**config.mk**
```make
export PLATFORM = asap7
export DESIGN_NAME = pipe_stage_reg
export DESIGN_NICKNAME = d
export VERILOG_FILES = /design/src/rtl/pipe_pkg.sv /design/src/rtl/pipe_slot.sv /design/src/rtl/pipe_stage_reg.sv
export SDC_FILE = /design/constraint.sdc
export NUM_CORES = 1
export LEC_CHECK = 0
export BUFFER_PORTS_ARGS = -buffer_cell BUFx4_ASAP7_75t_R
export CAP_MARGIN = 20
export CORE_MARGIN = 1.5
export CORE_UTILIZATION = 29
export CORNER = BC
export DETAILED_ROUTE_END_ITERATION = 16
export GPL_TIMING_DRIVEN = 0
export PLACE_DENSITY = 0.58
export SETUP_SLACK_MARGIN = 20.0
export SYNTH_ARGS = -nofsm -noshare
export SYNTH_HDL_FRONTEND = slang
export SYNTH_SLANG_ARGS = --single-unit
```
**constraint.sdc**
```tcl
# times in ps, capacitances in fF
create_clock -name CLK -period 1130 [get_ports CLK]
set_input_delay 226 -clock CLK [delete_from_list [all_inputs] [get_ports CLK]]
set_output_delay 226 -clock CLK [all_outputs]
set_load 0.5 [all_outputs]
```
**src/rtl/pipe_pkg.sv**
```systemverilog
`default_nettype none
// ============================================================================
// Module      : pipe_pkg
// Description : Shared types for the inter-stage pipeline register.
//               skid_state_t - occupancy state of the 2-entry skid buffer
//               occ_t        - entry count reported on the occupancy port
// Revision    : 1.0 - initial release
// ============================================================================
package pipe_pkg;

  typedef enum logic [1:0] {
    SK_EMPTY = 2'd0,
    SK_ONE   = 2'd1,
    SK_TWO   = 2'd2
  } skid_state_t;

  typedef logic [1:0] occ_t;

  // Number of valid entries held in each skid-buffer state.
  function automatic occ_t state_occ(input skid_state_t s);
    case (s)
      SK_ONE:  return 2'd1;
      SK_TWO:  return 2'd2;
      default: return 2'd0;
    endcase
  endfunction

endpackage
`default_nettype wire

```
**src/rtl/pipe_slot.sv**
```systemverilog
`default_nettype none
// ============================================================================
// Module      : pipe_slot
// Description : One pipeline entry: payload + control register with a valid
//               bit.
//   clk, rst    : clock (rising edge), asynchronous active-high reset
//   load_i      : capture data_i/ctrl_i and mark the entry valid
//   drop_i      : mark the entry invalid (payload/control left as is)
//   kill_i      : flush - entry invalid, control zeroed; wins over load_i
//   clr_data_i  : with kill_i, also zero the payload
//   data_i/ctrl_i : incoming payload / control
//   valid_o, data_o, ctrl_o : held entry
// Revision    : 1.0 - initial release
// ============================================================================
module pipe_slot #(
  parameter int DATA_W = 128,
  parameter int CTRL_W = 16
) (
  input  logic              clk,
  input  logic              rst,
  input  logic              load_i,
  input  logic              drop_i,
  input  logic              kill_i,
  input  logic              clr_data_i,
  input  logic [DATA_W-1:0] data_i,
  input  logic [CTRL_W-1:0] ctrl_i,
  output logic              valid_o,
  output logic [DATA_W-1:0] data_o,
  output logic [CTRL_W-1:0] ctrl_o
);

  logic              valid_q, valid_d;
  logic [DATA_W-1:0] data_q,  data_d;
  logic [CTRL_W-1:0] ctrl_q,  ctrl_d;

  always_comb begin
    valid_d = valid_q;
    data_d  = data_q;
    ctrl_d  = ctrl_q;
    if (kill_i) begin
      valid_d = 1'b0;
      ctrl_d  = '0;
      if (clr_data_i) begin
        data_d = '0;
      end
    end else if (load_i) begin
      valid_d = 1'b1;
      data_d  = data_i;
      ctrl_d  = ctrl_i;
    end else if (drop_i) begin
      valid_d = 1'b0;
    end
  end

  always_ff @(posedge clk or posedge rst) begin
    if (rst) begin
      valid_q <= 1'b0;
      data_q  <= '0;
      ctrl_q  <= '0;
    end else begin
      valid_q <= valid_d;
      data_q  <= data_d;
      ctrl_q  <= ctrl_d;
    end
  end

  assign valid_o = valid_q;
  assign data_o  = data_q;
  assign ctrl_o  = ctrl_q;

endmodule
`default_nettype wire

```
**src/rtl/pipe_stage_reg.sv**
```systemverilog
`default_nettype none
// ============================================================================
// Module      : pipe_stage_reg
// Description : Parametrised inter-stage pipeline register with valid/ready
//               handshake, flush (bubble insertion) and optional 2-entry
//               skid buffer that registers the upstream ready.
//   CLK, RST            : clock (rising edge), asynchronous active-high reset
//   in_valid/in_ready   : upstream handshake
//   in_data/in_ctrl     : upstream payload / control bundle
//   flush               : synchronous kill of all held entries
//   out_valid/out_ready : downstream handshake
//   out_data/out_ctrl   : head entry; out_ctrl is 0 whenever out_valid is 0
//   occupancy           : number of entries held
// Revision    : 1.0 - initial release
// ============================================================================
module pipe_stage_reg
  import pipe_pkg::*;
#(
  parameter int DATA_W            = 128,
  parameter int CTRL_W            = 16,
  parameter int SKID              = 1,
  parameter int CLR_DATA_ON_FLUSH = 0
) (
  input  logic              CLK,
  input  logic              RST,
  input  logic              in_valid,
  output logic              in_ready,
  input  logic [DATA_W-1:0] in_data,
  input  logic [CTRL_W-1:0] in_ctrl,
  input  logic              flush,
  output logic              out_valid,
  input  logic              out_ready,
  output logic [DATA_W-1:0] out_data,
  output logic [CTRL_W-1:0] out_ctrl,
  output occ_t              occupancy
);

  logic              w_push;
  logic              w_pop;
  logic              w_clr_data;
  logic              w_main_load;
  logic              w_main_drop;
  logic [DATA_W-1:0] w_main_data_in;
  logic [CTRL_W-1:0] w_main_ctrl_in;
  logic              w_main_valid;
  logic [DATA_W-1:0] w_main_data;
  logic [CTRL_W-1:0] w_main_ctrl;

  assign w_push     = in_valid & in_ready;
  assign w_pop      = w_main_valid & out_ready;
  assign w_clr_data = flush & (CLR_DATA_ON_FLUSH != 0);

  // The main slot is always the head of the queue.
  pipe_slot #(
    .DATA_W (DATA_W),
    .CTRL_W (CTRL_W)
  ) u_main (
    .clk        (CLK),
    .rst        (RST),
    .load_i     (w_main_load),
    .drop_i     (w_main_drop),
    .kill_i     (flush),
    .clr_data_i (w_clr_data),
    .data_i     (w_main_data_in),
    .ctrl_i     (w_main_ctrl_in),
    .valid_o    (w_main_valid),
    .data_o     (w_main_data),
    .ctrl_o     (w_main_ctrl)
  );

  generate
    if (SKID == 0) begin : g_single
      // Ready follows downstream combinationally: free, or being emptied now.
      assign in_ready       = out_ready | ~w_main_valid;
      assign w_main_load    = w_push & ~flush;
      assign w_main_drop    = w_pop & ~w_push;
      assign w_main_data_in = in_data;
      assign w_main_ctrl_in = in_ctrl;
      assign occupancy      = {1'b0, w_main_valid};
    end else begin : g_skid
      skid_state_t       state_q, state_d;
      logic              skid_load;
      logic              skid_drop;
      logic              main_sel_skid;
      logic              skid_valid;
      logic [DATA_W-1:0] skid_data;
      logic [CTRL_W-1:0] skid_ctrl;

      pipe_slot #(
        .DATA_W (DATA_W),
        .CTRL_W (CTRL_W)
      ) u_skid (
        .clk        (CLK),
        .rst        (RST),
        .load_i     (skid_load),
        .drop_i     (skid_drop),
        .kill_i     (flush),
        .clr_data_i (w_clr_data),
        .data_i     (in_data),
        .ctrl_i     (in_ctrl),
        .valid_o    (skid_valid),
        .data_o     (skid_data),
        .ctrl_o     (skid_ctrl)
      );

      always_ff @(posedge CLK or posedge RST) begin
        if (RST) begin
          state_q <= SK_EMPTY;
        end else begin
          state_q <= state_d;
        end
      end

      always_comb begin
        state_d       = state_q;
        w_main_load   = 1'b0;
        w_main_drop   = 1'b0;
        main_sel_skid = 1'b0;
        skid_load     = 1'b0;
        skid_drop     = 1'b0;
        if (flush) begin
          // Slots are killed directly; a push this cycle is discarded.
          state_d = SK_EMPTY;
        end else begin
          case (state_q)
            SK_EMPTY: begin
              if (w_push) begin
                state_d     = SK_ONE;
                w_main_load = 1'b1;
              end
            end
            SK_ONE: begin
              if (w_push && w_pop) begin
                w_main_load = 1'b1;
              end else if (w_push) begin
                state_d   = SK_TWO;
                skid_load = 1'b1;
              end else if (w_pop) begin
                state_d     = SK_EMPTY;
                w_main_drop = 1'b1;
              end
            end
            SK_TWO: begin
              // in_ready is low here, so only a pop can occur.
              if (w_pop) begin
                state_d       = SK_ONE;
                w_main_load   = 1'b1;
                main_sel_skid = 1'b1;
                skid_drop     = 1'b1;
              end
            end
            default: state_d = SK_EMPTY;
          endcase
        end
      end

      // Derived from the state register only: no path from out_ready.
      assign in_ready       = (state_q != SK_TWO);
      assign w_main_data_in = main_sel_skid ? skid_data : in_data;
      assign w_main_ctrl_in = main_sel_skid ? skid_ctrl : in_ctrl;
      assign occupancy      = skid_valid ? state_occ(SK_TWO) : state_occ(state_q);
    end
  endgenerate

  assign out_valid = w_main_valid;
  assign out_data  = w_main_data;
  // Bubbles never carry live control.
  assign out_ctrl  = w_main_valid ? w_main_ctrl : '0;

endmodule
`default_nettype wire

```
* Yosys cells after proc, flatten, opt, wreduce, memory -nomap -nowiden *
Cells that the tools add are included.

storage, ports and cells
  memory bits (read-only) = 0
  input port bits = 149
  bits in latches = 0
  bits in registers = 292
  bits in writable memories = 0
  output and inout port bits = 148
  memories = 0

cells by class
  reduce and logical (&&, ||, !) cells = 9
  div/mod/pow operators = 0
  mux-type cells = 40
  eq/ne operators = 7
  multipliers = 0
  shift operators = 0
  $add $sub $neg = 0
  bitwise operators = 3
  $lt $le $gt $ge = 0

operator list
  operator                                       count
  two-way mux 128 bit                            5
  two-way mux 16 bit                             6
  two-way mux 1 bit                              19
  two-way mux 2 bit                              7
  inequality test 3 bit, second input constant   3
  one-hot mux 2 bit (3 select lines)             1
  nonzero test 3 bit                             2
  inequality test 4 bit, second input constant   1
  one-hot mux 2 bit (2 select lines)             1
  AND reduction 2 bit                            2
  AND reduction 4 bit                            1
  nonzero test 2 bit                             2
  one-hot mux 1 bit (3 select lines)             1
  AND 1 bit                                      2
  == test 2 x 1 -> 1 bit, second input constant  1
  == test 2 bit, second input constant           1
  zero test 2 bit                                1
  inequality test 2 bit, second input constant   1
  logical AND 1 bit                              1
  NOT 1 bit                                      1

* Longest topological paths before layout *
  depth in word-level cells = 9
  gate-level depth with buffers = 9
  depth with buffers taken out = 5

* By module *
From an unflattened synthesis, not the netlist that was laid out.

unflattened totals
  cells, all modules = 1434
  area total of the unflattened synthesis = 210.419 µm²

by module, submodules not included
  module          cells an instance  area each (µm²)  instances
  pipe_slot       508                84.258           2
  pipe_stage_reg  418                41.903           1

* Worst setup path before layout *
OpenSTA, ideal clock, no wires.

  path type = input-to-reg
  from = input port flush
  to = register u_main.ctrl_q[10], in the netlist u_main.ctrl_o[10]
  stages on the path = 8
  setup time = 14.7 ps
  data required time = 1115.3 ps
  arrival time = 373.8 ps
  slack = 741.5 ps
  cell sequence = BUFx3 > INVx2 > AND5x2 > BUFx6f > BUFx3 > BUFx2 > AO221x1 > OA21x2

on the way
  longest elaborated chain between the ends = 4
  elaborated cells on any way between the ends = 6
  those cells by class = 5 x mux; 1 x reduce/logical

ends and longest elaborated chain
  element               line                   text
  start, declared       pipe_stage_reg.sv:30   input logic flush,
  two-way mux 1 bit     pipe_stage_reg.sv:121  if (flush) begin
  two-way mux 16 bit    pipe_stage_reg.sv:160  assign w_main_ctrl_in = main_sel_skid ? skid_ctrl : in_ctrl;
  two-way mux 16 bit    pipe_slot.sv:46        end else if (load_i) begin
  two-way mux 16 bit    pipe_slot.sv:40        if (kill_i) begin
  end signal, assigned  pipe_slot.sv:63        ctrl_q <= ctrl_d;
  end, declared         pipe_slot.sv:34        logic [CTRL_W-1:0] ctrl_q, ctrl_d;

Parallel ways exist; a longest one is shown, timed or not. The select of a mux whose other input is x is not followed.
A chain may end at the register's enable or synchronous reset.

* Worst setup path in the final report *
  from = register u_main.valid_q, in the netlist u_main.valid_o
  to = output port out_ctrl[8]

on the way
  longest elaborated chain between the ends = 1

ends and longest elaborated chain
  element                 line                   text
  start, declared         pipe_slot.sv:32        logic valid_q, valid_d;
  start signal, assigned  pipe_slot.sv:61        valid_q <= valid_d;
  two-way mux 16 bit      pipe_stage_reg.sv:168  assign out_ctrl = w_main_valid ? w_main_ctrl : '0;
  end, declared           pipe_stage_reg.sv:34   output logic [CTRL_W-1:0] out_ctrl,

No other way between the ends.

==> summary.txt <==
Worst setup path
  – Critical Setup Path Class: flop to output pin
  – Setup crit start kind: flop
  – FF-to-FF setup slack: 887 ps
  – Critical path arrival: 225 ps
  – CP required: 904 ps
  – Worst path bufs/invs: 3
  – Top delay family on crit path: buffers and inverters
  – FF-to-FF Start: g_skid.state_q[1]
  – Crit path cell chain: BUFx2, BUFx2, NOR2x1, BUFx4
  – Worst-path maximum fanout: 10
  – Largest stage delay, worst path: 52 ps
  – FF-to-FF End: u_main.ctrl_o[9]
  – R2R depth: 8
  – Worst path slowest cell: DFFASRHQNx1
  – Crit-path most repeated cell: BUFx2
  – Crit. End Element: output pin

STA
  – Final setup margin: 679.4 ps
  – Measured slew at the worst slew-check pin: 136.5 ps
  – Final period utilization: 39.88%
  – Fin. Hold Viols: 0
  – WHS: 47.80 ps
  – Slew Viols, Final: 0
  – Clk_skew: 6.780 ps
  – Setup TNS: 0 ps
  – Final setup viols: 0
  – Unrepaired setup endpoints after global routing: false
  – Tmin final: 450.6 ps
  – Slew HR: 57.33%
  – FMAX: 2.219 GHz

Clock network
  – H-tree Lvls: 1
  – CTS tree: built
  – Clock Path Buffers: 3
  – CTS Root Cell: BUFx8
  – Clock transition at path regs: 15 ps
  – Hold_buf cts: 0
  – Post-CTS sizing: 0
  – Clk Latency, worst-skew pair: 69 ps
  – CTS Buf Count: 18
  – Postcts setup bufs: 0
  – Clock sink count: 292

Floorplanning
  – Initial Utilization: 29.48%
  – Core box area: 680.2 um^2
  – I/O Pins: 297
  – Die area: 858.3 um^2
  – Num rows: 96
  – Die Y: 29.30 um
  – Die span in x: 29.30 um

Drt
  – DR pass1 iterations: 4
  – Vias per inst: 6.695
  – Avg WL per Cell: 2.525 um
  – Drc violations: 0
  – ANT nets after route: 0
  – Via count: 14556
  – Initial DRC Count: 373
  – Final WL: 5490 um

Cells and area
  – Antenna Cells: 0
  – Layout area overhead: 29.53%
  – Non-Filler Cell Area, Final: 259.8 um^2
  – # nets final: 2070
  – Share of cells above drive strength 1: 39.89%

Logic synthesis
  – Post-synth top cells: 292 x DFFASRHQNx1, 259 x NAND2x1, 165 x INVx1
  – Synth top area share: 55.20%
  – Post-synth top flop: DFFASRHQNx1
  – Area share of fa/ha/maj cells after synthesis: 0%
  – Yosys warns: 1
  – Xor/xnor share of the synthesized area: 0%
  – Async set-reset flop share out of synthesis: 100.0%
  – Main area contributors after synthesis: DFFASRHQNx1 55%, NAND2x1 11%, OA211x2 7.6%
  – Most frequent cell after synthesis: DFFASRHQNx1
  – Simple-Gate Fraction of Synth Area: 13.44%
  – Compound-cell area share of the yosys netlist: 23.31%
  – Synth cell types: 27
  – Flip-flop and latch count after synthesis: 292
  – Syn_area_per_cell: 0.1532 um^2
  – Largest family of logic cells by synthesized area: compound AO/OA/AOI/OAI gates
  – Leading area contributor after synthesis: DFFASRHQNx1
  – Mapped cell area: 200.5 um^2
  – Sequential fraction of the synthesis area: 55.20%
  – Synth Instances: 1309

Place
  – Pre-CTS setup slack: 705.7 ps
  – Post-DP HPWL: 4061 um
  – Port bufs: 295
  – Gpl congestion: 0.5481
  – Placed Area: 252.4 um^2

Global routing
  – Remaining Overflow, GRT: 0
  – Largest net degree at the start of global routing: 62
  – Vias in the first global route: 13717
  – Wire length of the first global-routing pass: 8156 um
  – GRT Total Usage: 7.446%

Hold path
  – Min-delay worst type: flop to flop
  – HP Start: u_main.data_o[76]
  – Hold Path End: u_main.data_o[76]
  – Worst hold path cell count: 2

Job
  – Max-Cap Viols: 0

Power and ir drop
  – Cell Pwr Density: 4666 nW/um^2
  – Lkg Pwr: 132.8 nW
  – Peak supply drop: 1.888 mV

Outcome
  – Outcome: completed
worst max path at each step:
stage,startpoint,to,slack [ps],depth (start not counted)
detailed placement,out_ready,u_main.data_o[126],706,8
CTS,u_main.valid_o,out_ctrl[8],676,4
finish,u_main.valid_o,out_ctrl[8],679,4
global route,u_main.valid_o,out_ctrl[13],670,4
global placement,RST,u_main.data_o[9],125,2
floorplan,RST,g_skid.state_q[0],347,1
registers in the layout, summed over array words and instances (netlist names):
name	cells
g_skid.u_skid.data_o	128
u_main.data_o	128
g_skid.u_skid.ctrl_o	16
u_main.ctrl_o	16
g_skid.state_q	2
g_skid.u_skid.valid_o	1
u_main.valid_o	1
where the power goes:
group,internal (mW),switching (mW),total [mW]
registers,0.484,0.0644,0.548
logic,0.216,0.135,0.351
clock network,0.170,0.143,0.313
routing by layer:
| layer | up-vias | track usage (%) | wire length [um] | share of wire [%] |
|---|---|---|---|---|
| M4 | 223 | 3.278 | 573 | 10 |
| M2 | 8279 | 16.64 | 2097 | 38 |
| M6 | 0 | 0 | 0 | 0 |
| M7 | - | 0 | 0 | 0 |
| M1 | 5234 | - | - | - |
| M5 | 4 | 2.692 | 345 | 6.3 |
| M3 | 816 | 14.15 | 2473 | 45 |
cell usage in the layout (no fill, tap or decap), types with 2 or more instances in the layout:
cell type / n
DFFASRHQNx1: 292
AO221x1: 15
NAND3x1: 2
BUFx6f: 9
AO21x1: 97
OA21x2: 147
OA211x2: 130
NOR2x1: 16
BUFx12: 2
OR4x1: 2
AOI211x1: 2
TIEHIx1: 292
BUFx8: 5
AND2x2: 3
INVx3: 2
BUFx3: 32
AO21x2: 50
NAND2x1: 259
INVx2: 3
BUFx2: 64
AND3x1: 18
BUFx16f: 22
INVx1: 164
BUFx4: 295
cell families after synthesis:
kind of cell    Yosys count
compound gates          444
buf+inv                 269
flops                   292
other cells               1
simple gates            303
area by class of cell:
type | instances | area, um^2
Fill cell | 3242 | 420.5
Sequential cell | 292 | 110.7
Multi-Input combinational cell | 747 | 73.69
Timing Repair Buffer | 301 | 32.03
Tie cell | 292 | 12.77
Buffer | 101 | 8.719
Inverter | 168 | 7.421
Tap cell | 241 | 7.028
Clock buffer | 29 | 6.911
Clock inverter | 3 | 0.4957
worst reg2reg max path, stage delays in order (launching register included):
cell and delay (ps):
DFFASRHQNx1 43, BUFx6f 18, INVx1 14, AND5x2 29, BUFx6f 19, BUFx3 29, BUFx2 32, AO221x1 28
OA21x2 16
through the flow:
step,utilization [%],cells,power (mW)
6_report,38.19,2174,1.212
5_1_grt,38.19,2174,1.253
4_1_cts,38.19,2174,1.223
3_5_place_dp,37.10,2142,0.9090
3_3_place_gp,36.81,2136,0.9168
2_1_floorplan,-,1600,0.7864
Note: power is estimated with default switching activity, not from simulation.
